## config.mk

```make
export PLATFORM = ihp-sg13g2
export DESIGN_NAME = adc_spi_frontend
export DESIGN_NICKNAME = d
export VERILOG_FILES = /design/src/rtl/adc_spi_frontend.sv
export SDC_FILE = /design/constraint.sdc
export NUM_CORES = 1
export LEC_CHECK = 0
export BUFFER_PORTS_ARGS = -buffer_cell sg13g2_buf_2
export CAP_MARGIN = 10
export CORE_ASPECT_RATIO = 0.9
export CORE_MARGIN = 24
export CORE_UTILIZATION = 57
export DETAILED_ROUTE_END_ITERATION = 6
export HOLD_SLACK_MARGIN = 0.12
export PLACE_DENSITY_LB_ADDON = 0.1
export SETUP_SLACK_MARGIN = 0.2
export SYNTH_ARGS = -nofsm -noshare
export SYNTH_HDL_FRONTEND = slang
export SYNTH_SLANG_ARGS = --single-unit
```

## constraint.sdc

```tcl
create_clock -name clk_i -period 1.96 [get_ports clk_i]
set_input_delay 0.392 -clock clk_i [delete_from_list [all_inputs] [get_ports clk_i]]
set_output_delay 0.392 -clock clk_i [all_outputs]
set_load 0.05 [all_outputs]
```

## src/rtl/adc_spi_frontend.sv

```systemverilog
// SPI mode-0 ADC reader: periodic CS-framed conversion, box-car averaging of
// 2^AVG_LOG2 samples, and a held output value with a one-cycle valid strobe.
module adc_spi_frontend #(
    parameter int ADC_BITWIDTH  = 4,
    parameter int SPI_BITWIDTH  = 8,
    parameter int SCLK_DIV      = 4,
    parameter int AVG_LOG2      = 2,
    parameter int SAMPLE_PERIOD = 1000
) (
    input  logic                    clk_i,
    input  logic                    rstn_i,
    input  logic                    clk_en_i,
    input  logic                    spi_miso_i,
    output logic                    spi_cs_n_o,
    output logic                    spi_sclk_o,
    output logic [ADC_BITWIDTH-1:0] ADC_value_o,
    output logic                    ADC_valid_o,
    output logic                    busy_o
);

    localparam int ACC_W  = SPI_BITWIDTH + AVG_LOG2;
    localparam int PER_W  = $clog2(SAMPLE_PERIOD + 1);
    localparam int DIV_W  = $clog2(SCLK_DIV + 1);
    localparam int BIT_W  = $clog2(SPI_BITWIDTH + 1);
    localparam int SCNT_W = (AVG_LOG2 > 0) ? AVG_LOG2 : 1;
    // Averaging shift and MSB-aligned truncation folded into a single shift.
    localparam int OUT_SHIFT = AVG_LOG2 + SPI_BITWIDTH - ADC_BITWIDTH;

    localparam logic [PER_W-1:0]  PER_LAST  = PER_W'(SAMPLE_PERIOD - 1);
    localparam logic [DIV_W-1:0]  DIV_LAST  = DIV_W'(SCLK_DIV - 1);
    localparam logic [BIT_W-1:0]  BIT_LAST  = BIT_W'(SPI_BITWIDTH - 1);
    localparam logic [SCNT_W-1:0] SCNT_LAST = SCNT_W'((1 << AVG_LOG2) - 1);

    localparam logic [2:0] IDLE     = 3'd0;
    localparam logic [2:0] CS_SETUP = 3'd1;
    localparam logic [2:0] SHIFT    = 3'd2;
    localparam logic [2:0] CS_HOLD  = 3'd3;
    localparam logic [2:0] ACCUM    = 3'd4;

    logic                    miso_meta;
    logic                    miso_sync;
    logic [PER_W-1:0]        per_cnt;
    logic                    per_wrap;
    logic [2:0]              state;
    logic [DIV_W-1:0]        div_cnt;
    logic [BIT_W-1:0]        bit_cnt;
    logic [SPI_BITWIDTH-1:0] shreg;
    logic [ACC_W-1:0]        acc;
    logic [ACC_W-1:0]        sum;
    logic [SCNT_W-1:0]       scnt;
    logic [ADC_BITWIDTH-1:0] avg_top;

    always_ff @(posedge clk_i or negedge rstn_i) begin
        if (!rstn_i) begin
            miso_meta <= 1'b0;
            miso_sync <= 1'b0;
        end else begin
            miso_meta <= spi_miso_i;
            miso_sync <= miso_meta;
        end
    end

    assign per_wrap = (per_cnt == PER_LAST);

    always_ff @(posedge clk_i or negedge rstn_i) begin
        if (!rstn_i) begin
            per_cnt <= '0;
        end else if (clk_en_i) begin
            if (per_wrap) per_cnt <= '0;
            else          per_cnt <= per_cnt + PER_W'(1);
        end
    end

    always_ff @(posedge clk_i or negedge rstn_i) begin
        if (!rstn_i) begin
            state      <= IDLE;
            spi_cs_n_o <= 1'b1;
            spi_sclk_o <= 1'b0;
            div_cnt    <= '0;
            bit_cnt    <= '0;
            shreg      <= '0;
        end else if (clk_en_i) begin
            case (state)
                IDLE: begin
                    if (per_wrap) begin
                        state      <= CS_SETUP;
                        spi_cs_n_o <= 1'b0;
                        div_cnt    <= '0;
                    end
                end
                CS_SETUP: begin
                    if (div_cnt == DIV_LAST) begin
                        div_cnt <= '0;
                        bit_cnt <= '0;
                        state   <= SHIFT;
                    end else begin
                        div_cnt <= div_cnt + DIV_W'(1);
                    end
                end
                SHIFT: begin
                    if (div_cnt != DIV_LAST) begin
                        div_cnt <= div_cnt + DIV_W'(1);
                    end else begin
                        div_cnt <= '0;
                        if (!spi_sclk_o) begin
                            spi_sclk_o <= 1'b1;
                        end else begin
                            // Last high cycle: capture MISO right before the falling edge.
                            spi_sclk_o <= 1'b0;
                            shreg      <= (shreg << 1) | SPI_BITWIDTH'(miso_sync);
                            if (bit_cnt == BIT_LAST) state <= CS_HOLD;
                            else                     bit_cnt <= bit_cnt + BIT_W'(1);
                        end
                    end
                end
                CS_HOLD: begin
                    if (div_cnt == DIV_LAST) begin
                        div_cnt    <= '0;
                        spi_cs_n_o <= 1'b1;
                        state      <= ACCUM;
                    end else begin
                        div_cnt <= div_cnt + DIV_W'(1);
                    end
                end
                ACCUM: begin
                    state <= IDLE;
                end
                default: begin
                    state      <= IDLE;
                    spi_cs_n_o <= 1'b1;
                    spi_sclk_o <= 1'b0;
                    div_cnt    <= '0;
                end
            endcase
        end
    end

    assign sum     = acc + ACC_W'(shreg);
    assign avg_top = ADC_BITWIDTH'(sum >> OUT_SHIFT);

    always_ff @(posedge clk_i or negedge rstn_i) begin
        if (!rstn_i) begin
            acc         <= '0;
            scnt        <= '0;
            ADC_value_o <= '0;
            ADC_valid_o <= 1'b0;
        end else begin
            ADC_valid_o <= 1'b0;
            if (clk_en_i && state == ACCUM) begin
                if (scnt == SCNT_LAST) begin
                    ADC_value_o <= avg_top;
                    ADC_valid_o <= 1'b1;
                    acc         <= '0;
                    scnt        <= '0;
                end else begin
                    acc  <= sum;
                    scnt <= scnt + SCNT_W'(1);
                end
            end
        end
    end

    assign busy_o = (state != IDLE);

endmodule

```

* Yosys cells after proc, flatten, opt, wreduce, memory -nomap -nowiden
Cells that the tools add are included.
Operators by class: reduce and logical (&&, ||, !) cells 14, add/subtract/negate cells 5, bitwise gates (word level) 5, equal/unequal tests 16, muxes and demuxes 27
Operators by type and width (number):
- $mux W3 | 9
- $pmux W3 S4 | 2
- $mux W10 | 2
- $mux W4 | 4
- $ne A2 B2 Y1 const B | 7
- $add A10 B1 Y10 const B | 1
- $add A10 B8 Y10 | 1
- $eq A10 B10 Y1 const B | 1
- $eq A3 B2 Y1 const B | 3
- $or A8 B1 Y8 | 1
- $pmux W4 S2 | 1
- $reduce_and A4 Y1 | 2
- $reduce_and A7 Y1 | 1
- $mux W1 | 6
- $reduce_and A3 Y1 | 2
- $reduce_and A6 Y1 | 1
- $add A4 B1 Y4 const B | 1
- $eq A4 B3 Y1 const B | 1
- $not A1 Y1 | 4
- $reduce_or A4 Y1 | 1
- $add A3 B1 Y3 const B | 1
- $eq A3 B1 Y1 const B | 1
- $eq A3 B3 Y1 const B | 1
- $logic_not A3 Y1 | 1
- 12 further kinds | 12
Storage, ports and cells: logic and storage cells 80, bits of input ports 4, flip-flop bits (word level) 49, output and inout bits 8

* Logic depth before layout (Yosys ltp)
Gate-level depths: netlist (run 1).
depth in word-level cells 5, gate-level depth with buffers 10, gate-level depth less buffers 7

* Worst setup path after synthesis (run 1)
Ideal clock, no wire load.
path kind register -> register, start point register state[1], end point register state[1], setup slack 0.569 ns, cell stages (with the launch flop) 8, clock period less this slack 1.391 ns, buffers on the path 1, data arrival time 1.272 ns, required time 1.841 ns, setup time 0.119 ns, cell sequence dfrbpq_1 buf_2 nor2_2 nand2b_1 o21ai_1 or4_1 nor2_1 a21o_1
On the way: longest elaborated chain between the ends 3, elaborated cells on any way between the ends 12, those cells by class 9 x eq/ne; 1 x mux; 2 x reduce/logical
RTL lines:
- start: declaration | RTL line 44 | logic [2:0] state;
- start signal: assignment | RTL line 76 | state <= IDLE;
- start signal: assignment | RTL line 86 | state <= CS_SETUP;
- start signal: assignment | RTL line 95 | state <= SHIFT;
- $eq A3 B2 Y1, or another cell as far along | RTL line 83 | case (state)
- $ne A2 B2 Y1 (no line)
- $reduce_and A7 Y1 (no line)
Parallel ways exist; a longest one is shown, timed or not. A chain may end at the register's enable or synchronous reset.

* Final worst setup path (run 1)
start point register shreg[0], end point register acc[6]
On the way: longest elaborated chain between the ends 2
RTL lines:
- start: declaration | RTL line 47 | logic [SPI_BITWIDTH-1:0] shreg;
- start signal: assignment | RTL line 110 | shreg <= (shreg << 1) | SPI_BITWIDTH'(miso_sync);
- $add A10 B8 Y10 | RTL line 138 | assign sum = acc + ACC_W'(shreg);
- $mux W10 | RTL line 150 | if (scnt == SCNT_LAST) begin
- end signal: assignment | RTL line 156 | acc <= sum;
- end: declaration | RTL line 48 | logic [ACC_W-1:0] acc;
Every way passes these cells.

==> flow_summary.yaml, run 1 <==
outcome:
  outcome: "finished, final reports clean"
critical_path:
  crit_top_cell: "o21ai_1"
  cp.required_ns: 2.05
  rr_worst_depth: 7
  path_depth: 7
  cpMaxStageDelayCell: "dfrbpq_1"
  start_kind: "flip-flop"
  end_kind: "flip-flop"
  crit_buf_inv: 0
  critPathKind: "flip-flop to flip-flop"
  max_stage_delay_ns: 0.25
  cp_top_family: "compound AO/OA/AOI/OAI gates"
  critPathArrivalTime_ns: 1.65
  path_cells: "nand3_1, a221oi_1, o21ai_1, and4_2, nor3_1, a21oi_1, o21ai_1"
  worstPathMaxFanout: 7
logic_synthesis:
  yosys.area.top_type_share_pct: 48.95
  yosys_warnings: 1
  syn-cell-area_sq_mm: 0.004904
  synth_top_cell_by_area: "dfrbpq_1"
  synthCells: 310
  synth_cell_types: 34
  synthTopCellsByArea: "dfrbpq_1, o21ai_1, nand2_1, nor2_1, xnor2_1"
  syn_nets: 314
  synth-seq-area-share_pct: 48.95
  synth.avg_cell_area_sq_um: 15.82
  ys_ff_latch: 49
cells_and_area:
  antenna_cells: 0
  final_util_pct: 64.08
  area_delta_synth_final_pct: 5.882
  layout_common_cells: "dfrbpq_1, o21ai_1, nand2_1"
  fillers: 402
  layout_commonest_cell: "dfrbpq_1"
  layout.nets: 343
  register_area_sq_mm: 0.002400
  multi_input_area_sq_mm: 0.002284
  drive_gt1_share_pct: 7.849
route:
  avgViaCountPerCell: 6.311
  drc_errors: 0
  wl_microns: 7001
  avgRoutedWirePerCell_microns: 20.35
  dr.pass1.iters: 4
  vias: 2171
  antenna_left: 0
  drtIter0Drc: 152
sta:
  skew_ns: 0.003650
  fin_ws_ns: 0.4078
  tightest_slew_ns: 0.4705
  finalHoldViolations: 0
  fin_setup_tns_ns: 0
  period_share_pct: 79.20
  maxSlewViolCount: 0
  drv_fanout: 0
  rsz0062_at_grt: "false"
  setup_viol: 0
  relSlewSlack_pct: 81.24
  clock.fmax_ghz: 0.6442
  fin_crit_ns: 1.552
placed_design:
  post-dp-hpwl_microns: 5314
  pre_cts_slack_ns: 0.4224
  io_buffers: 11
  gp_congestion: 0.4625
global_routing:
  grt_max_degree: 9
  antenna_found_initial: 0
  grt_pass1_wl_microns: 12050
  track_usage_pct: 5.117
  overflow: 0
  grt_pass1_vias: 2195
floorplan:
  die_w_microns: 145.8
  coreArea_sq_mm: 0.008103
  num_tap_cells: 0
  ioPinCount: 12
  dieArea_sq_mm: 0.01983
  dieHeight_microns: 136
  fp-row-count: 22
  start_util_pct: 60.52
clocking:
  cts_made_buffers: 9
  cts_tree: "built"
  cts-hold-fix-buffers: 0
  clock_path_buffers: 2
  clk_latency_ns: 0.23
  ctsResizeCount: 0
  path_clk_slew_ns: 0.05
  htreeDepth: 3
  clock-sinks: 49
  clock-root-buffer: "buf_4"
  postCtsSetupBuffers: 0
power_and_ir_drop:
  vdd_ir_drop_max_uv: 2876
  p_total_mw: 3.005
  power.density_mw_per_mm2: 578.7
  p_leak_nw: 208.5
min_path:
  min_path_type: "flip-flop to flip-flop"
  holdPathStages: 0
flow_run:
  maxCapViolCount: 0
-- flip-flops by register name (all words and copies together), names as in the netlist --
name,count
spi_sclk_o,1
bit_cnt,4
miso_meta,1
per_cnt,10
ADC_valid_o,1
spi_cs_n_o,1
ADC_value_o,4
acc,10
scnt,2
div_cnt,3
state,3
miso_sync,1
shreg,8
-- area by class of cell --
class	count	area share (%)
Clock buffer	9	2.516
Sequential cell	49	46.23
Clock inverter	7	0.7338
Timing Repair Buffer	31	4.752
Inverter	17	1.782
Multi-Input combinational cell	231	43.99
-- metrics by stage --
step	instance area, sq um	hold slack, ns	std cells
after floorplan	4904	0.1836	310
after global placement	5024	0.1851	328
after detailed placement	5024	0.1969	328
after CTS	5193	0.2101	344
after global routing	5193	0.2145	344
final	5193	0.2053	344
-- cell usage after synthesis, drive strengths merged --
| cell type | count |
|---|---|
| mux2 | 6 |
| xnor2 | 11 |
| xor2 | 7 |
| a21o | 8 |
| a22oi | 6 |
| and3 | 4 |
| nor2b | 4 |
| or4 | 2 |
| or2 | 6 |
| nand3 | 15 |
| a221oi | 4 |
| nand3b | 4 |
| buf | 13 |
| nor3 | 11 |
| a21oi | 10 |
| nor2 | 27 |
| nand2 | 39 |
| dfrbpq | 49 |
| nand4 | 6 |
| nand2b | 9 |
| inv | 17 |
| and2 | 5 |
| or3 | 2 |
| o21ai | 41 |
| nor4 | 2 |
| and4 | 2 |
-- where the power goes --
part / total, mW / internal, mW / switching (mW)
Clock: 0.397 / 0.180 / 0.217
Sequential: 1.88 / 1.69 / 0.185
Combinational: 0.729 / 0.301 / 0.428
-- cells by family (layout without fill, tap and decap cells) --
logic type	count (synthesis)	count (layout)	share of synthesized area (%)
mux	6	6	2.257
compound gates	69	69	14.02
simple gates	138	138	24.97
buf+inv	30	64	4.477
flops	49	49	48.95
xor+xnor	18	18	5.328
-- path summary, 6_finish.rpt --
check / slack [ns] / to / from
worst max-delay path: 0.41 / acc[6] / shreg[0]
worst min-delay path: 0.21 / miso_sync / miso_meta
worst max register to register: 0.41 / acc[6] / shreg[0]
worst min register to register: 0.21 / miso_sync / miso_meta
max in group asynchronous: 1.07 / ADC_valid_o / rstn_i
min in group asynchronous: 0.39 / per_cnt[6] / rstn_i
-- metal layers --
metal / wire length, microns / track usage (%) / up-vias / share of wire [%]
Metal3: 3064 / 8.060 / 32 / 44
Metal2: 3770 / 13.01 / 967 / 54
Metal5: 0 / 0 / - / 0
Metal4: 166 / 0.07163 / 0 / 2.4
Metal1: - / - / 1172 / -
Power figures use the tool's default switching activity.
==> run 2: changes to the inputs <==
Settings changed: ABC_AREA from default to 1, CORE_UTILIZATION 57 to 54.
Clock period 1.96 ns to 1.3 ns, I/O delays scaled along.
==> flow_summary.yaml, run 2 <==
floorplan:
  num_tap_cells: 0
  fp-row-count: 21
  ioPinCount: 12
  coreArea_sq_mm: 0.007430
  die_w_microns: 141.8
  dieHeight_microns: 132.4
  dieArea_sq_mm: 0.01878
  start_util_pct: 57.56
cells_and_area:
  layout_common_cells: "buf_1, dfrbpq_1, nand2_1"
  register_area_sq_mm: 0.002426
  instances_no_fill: 376
  multi_input_area_sq_mm: 0.001825
  drive_gt1_share_pct: 31.91
  final_util_pct: 73.31
  layout_commonest_cell: "buf_1"
  reg_top3: "acc x10, per_cnt x10, shreg x8"
  area_delta_synth_final_pct: 27.37
  layout.nets: 375
  antenna_cells: 0
  fillers: 331
sta:
  drv_fanout: 0
  finalHoldViolations: 0
  rsz0062_at_grt: "true"
  maxSlewViolCount: 0
  fin_ws_ns: -0.1213
  relSlewSlack_pct: 90.04
  fin_setup_tns_ns: -0.4439
  period_share_pct: 109.3
  skew_ns: 0.007771
  tightest_slew_ns: 0.2498
  clock.fmax_ghz: 0.7036
  setup_viol: 7
  fin_crit_ns: 1.421
logic_synthesis:
  synthCells: 265
  yosys.area.top_type_share_pct: 56.13
  synth_top_cell_by_area: "dfrbpq_1"
  synth.avg_cell_area_sq_um: 16.14
  syn-cell-area_sq_mm: 0.004277
  synth_cell_types: 22
  yosys-top-cells-count: "dfrbpq_1, nand2_1, inv_1"
  ys.flop_type: "dfrbpq_1"
  yosysMostFrequentCell: "dfrbpq_1"
  ys_ff_latch: 49
  yosys_warnings: 1
  synth-seq-area-share_pct: 56.13
  syn_nets: 269
  synthTopCellsByArea: "dfrbpq_1, nand2_1, o21ai_1, a21oi_1, inv_1"
placed_design:
  place_inst: 293
  gp_congestion: 0.4719
  io_buffers: 11
  post-dp-hpwl_microns: 4462
route:
  avgViaCountPerCell: 5.734
  wl_microns: 7777
  vias: 2156
  dr.pass1.iters: 4
  drtIter0Drc: 166
  avgRoutedWirePerCell_microns: 20.68
  drc_errors: 0
  antenna_left: 0
min_path:
  min_path_type: "flip-flop to flip-flop"
  holdPathStages: 0
critical_path:
  max_stage_delay_ns: 0.21
  critPathArrivalTime_ns: 1.54
  cpMaxStageDelayCell: "dfrbpq_2"
  path_cells: "nor2_2, o21ai_1, buf_1, buf_1, buf_1, buf_2, buf_2, buf_2, buf_2, buf_2, buf_2, buf_2, buf_2, nor2_2, o21ai_1"
  worstPathMaxFanout: 4
  cp.required_ns: 1.41
  rr_worst_depth: 15
  start_kind: "flip-flop"
  end_kind: "flip-flop"
  critPathKind: "flip-flop to flip-flop"
  crit_top_cell: "buf_2"
global_routing:
  overflow: 0
  track_usage_pct: 5.529
  antenna_found_initial: 0
  grt_max_degree: 9
  grt_pass1_wl_microns: 11790
  grt_pass1_vias: 2077
power_and_ir_drop:
  power.density_mw_per_mm2: 839.1
  p_leak_nw: 160.7
  vdd_ir_drop_max_uv: 8726
clocking:
  clk_latency_ns: 0.24
  cts_made_buffers: 9
  htreeDepth: 3
  cts_tree: "built"
  clock-sinks: 49
  path_clk_slew_ns: 0.05
  clock_path_buffers: 2
  clock-root-buffer: "buf_4"
flow_run:
  maxCapViolCount: 0
outcome:
  outcome: "complete, but fails checks"
  violations: "setup timing"
## run 2: logic make-up (layout without fill, tap and decap cells)
kind of cell	Yosys count	in the layout	synth area share, %
xor gates and xnor gates	14	14	4.752
muxes	8	8	3.479
buffers and inverters	39	150	5.091
AOI/OAI and AO/OA	48	48	10.27
DFF	49	49	56.13
and+or+nand+nor	107	107	20.28
## run 2: path summary, 6_finish.rpt
path / endpoint / slack [ns] / from
min in group asynchronous: ADC_valid_o / 0.24 / rstn_i
setup reg to reg: acc[2] / -0.12 / shreg[1]
hold / removal: miso_sync / 0.20 / miso_meta
setup / recovery: acc[2] / -0.12 / shreg[1]
max in group asynchronous: state[0] / 0.67 / rstn_i
hold reg to reg: miso_sync / 0.20 / miso_meta
## run 2: metrics by stage
step           cell area [sq um]  hold slack [ns]  power [mW]  setup slack [ns]
4_1_cts                     5100           0.1992       4.293           0.01211
5_1_grt                     5447           0.2008       4.812           -0.2107
3_3_place_gp                4521           0.1858       3.601           0.07037
2_1_floorplan               4295           0.1836       3.368            0.1083
6_report                    5447           0.1975       4.571           -0.1213
3_5_place_dp                4521           0.1872       3.622           0.01347
## run 2: timing repair
item / CTS / global route
setup buffers: 47 / 19
pin swaps: 13 / 26
resized for setup: 17 / 67
endpoints found under the setup margin: 25 / 38
hold endpoints to repair: 1 / 0
cloned: 0 / 0
hold buffers: 1 / 0
## run 2: cell type report
type / count / area share, %
multi-input cells: 177 / 33.51
flip-flops and latches: 49 / 44.54
clock buffers: 9 / 2.398
clock inverters: 7 / 0.6995
inverters: 37 / 4.364
repair buffers: 97 / 14.49
## run 2: critical path, delay by kind of cell, from the launching register on
kind / cells / cell delay [ns]
AND/OR/NAND/NOR: 2 / 0.08
AO/OA/AOI/OAI: 2 / 0.21
buffers and inverters: 11 / 0.81
flip-flops: 1 / 0.21
## run 2: metal layers
layer / share of wire (%) / wire length [microns] / vias up / track usage, %
Metal1: - / - / 1103 / -
Metal2: 53 / 4155 / 976 / 13.56
Metal4: 6.1 / 472 / 0 / 0.1711
Metal3: 40 / 3149 / 77 / 8.875
Metal5: 0 / 0 / - / 0
## run 2: report_power, final
part	switching (mW)	internal, mW	total, mW
clock	0.334	0.271	0.605
sequential	0.152	2.58	2.73
combinational	0.750	0.485	1.24
total	1.24	3.33	4.57
==> run 3: changes to the inputs <==
Settings changed: SETUP_SLACK_MARGIN 0.2 to default.
==> flow_summary.yaml, run 3 (synthesis gave the netlist of run 2 again) <==
power_and_ir_drop:
  power.density_mw_per_mm2: 874.3
  vdd_ir_drop_max_uv: 5514
  p_total_mw: 4.242
  p_leak_nw: 183.4
critical_path:
  rr_worst_depth: 13
  worstPathMaxFanout: 3
  cp.required_ns: 1.42
  path_depth: 13
  max_stage_delay_ns: 0.20
  crit_path_end: "acc[9]"
  reg2reg_setup_slack_ns: 0.008
  crit_top_cell: "nand2_2"
  r2r_start: "acc[0]"
  cpMaxStageDelayCell: "dfrbpq_2"
  path_cells: "nand2_2, o21ai_1, nand2_2, nand2_2, nand2_2, nand2_2, nand3_1, nand2_2, nand3_1, nand2_2, nand3_1, nand3_1, nand2_1"
  critPathArrivalTime_ns: 1.41
  start_kind: "flip-flop"
  rr_endpoint: "acc[9]"
  critPathKind: "flip-flop to flip-flop"
  cp_top_family: "simple AND/OR/NAND/NOR gates"
  crit_buf_inv: 0
  startpoint: "acc[0]"
  end_kind: "flip-flop"
cells_and_area:
  design_area_sq_mm: 0.004852
  drive_gt1_share_pct: 17.76
  instances_no_fill: 321
  area_delta_synth_final_pct: 13.45
  reg_top3: "acc x10, per_cnt x10, shreg x8"
  fillers: 385
  antenna_cells: 0
  layout_commonest_cell: "dfrbpq_1"
  layout.nets: 320
  layout_common_cells: "dfrbpq_1, nand2_1, inv_1"
sta:
  rsz0062_at_grt: "true"
  setup_viol: 0
  clock.fmax_ghz: 0.7737
  skew_ns: 0.005872
  finalHoldViolations: 0
  period_share_pct: 99.42
  fin_ws_ns: 0.007514
  tightest_slew_ns: 0.2313
  maxSlewViolCount: 0
  relSlewSlack_pct: 90.78
  fin_crit_ns: 1.292
  fin_setup_tns_ns: 0
  drv_fanout: 0
clocking:
  htreeDepth: 3
  clock-sinks: 49
  cts_tree: "built"
  clock_path_buffers: 2
  clk_latency_ns: 0.23
  clock-root-buffer: "buf_4"
  path_clk_slew_ns: 0.05
  cts_made_buffers: 9
placed_design:
  place_inst: 296
  pre_cts_slack_ns: -0.001489
  io_buffers: 11
  post-dp-hpwl_microns: 4518
  placed_area_sq_mm: 0.004551
  gp_congestion: 0.4720
outcome:
  outcome: "finished, final reports clean"
global_routing:
  track_usage_pct: 4.566
  grt_pass1_vias: 1811
  overflow: 0
  antenna_found_initial: 0
  grt_max_degree: 9
  grt_pass1_wl_microns: 9856
route:
  avgRoutedWirePerCell_microns: 18.38
  antenna_left: 0
  wl_microns: 5899
  dr.pass1.iters: 4
  avgViaCountPerCell: 5.417
  vias: 1739
  drc_errors: 0
  drtIter0Drc: 71
floorplan:
  die_w_microns: 141.8
  dieArea_sq_mm: 0.01878
  dieHeight_microns: 132.4
  coreArea_sq_mm: 0.007430
  ioPinCount: 12
  num_tap_cells: 0
  start_util_pct: 57.56
  fp-row-count: 21
min_path:
  min_path_type: "flip-flop to flip-flop"
  hold_path.startpoint: "miso_meta"
flow_run:
  maxCapViolCount: 0
==> run 3: how the worst min path moves through the flow <==
stage / end / slack (ns) / depth (start not counted)
after floorplan: miso_sync / 0.18 / 0
after global placement: miso_sync / 0.18 / 0
after detailed placement: miso_sync / 0.18 / 0
after CTS: miso_sync / 0.19 / 0
after global routing: miso_sync / 0.20 / 0
final: miso_sync / 0.19 / 0
==> run 3: routing by layer <==
metal | GRT usage, % | wire (microns) | up-vias
Metal4 | 0 | 43 | 0
Metal5 | 0 | 0 | -
Metal2 | 10.53 | 3164 | 737
Metal1 | - | - | 994
Metal3 | 7.960 | 2692 | 8
==> run 3: worst register-to-register path, stage by stage, from the launching register on <==
cell and delay (ns):
dfrbpq_2 0.20, nand2_2 0.05, o21ai_1 0.14, nand2_2 0.08
nand2_2 0.05, nand2_2 0.05, nand2_2 0.04, nand3_1 0.10
nand2_2 0.05, nand3_1 0.11, nand2_2 0.07, nand3_1 0.12
nand3_1 0.07, nand2_1 0.05
==> run 3: repair_timing <==
item                                    CTS  global route
hold endpoints to repair                  1             0
endpoints found under the setup margin    2            16
pin swaps                                 1             7
hold buffers                              1             0
resized for setup                         2            17
setup buffers                             2             7
==> run 3: power by group <==
part | total (mW) | switching, mW | internal [mW]
Clock | 0.602 | 0.331 | 0.271
Combinational | 0.930 | 0.581 | 0.350
Sequential | 2.71 | 0.152 | 2.56
==> run 3: final cells by class <==
type / instances / area [sq um] / share of cell area (%)
clock buffers: 9 / 130.6 / 2.693
flip-flops and latches: 49 / 2410 / 49.66
multi-input cells: 177 / 1702 / 35.08
clock inverters: 7 / 38.10 / 0.7853
repair buffers: 42 / 364.7 / 7.517
inverters: 37 / 206.8 / 4.263
==> run 3: per-stage QoR <==
step	hold slack, ns	utilization (%)
floorplan	0.1836	-
CTS	0.1932	63.98
finish	0.1934	65.30
global placement	0.1844	61.25
detailed placement	0.1842	61.25
global route	0.2006	65.30
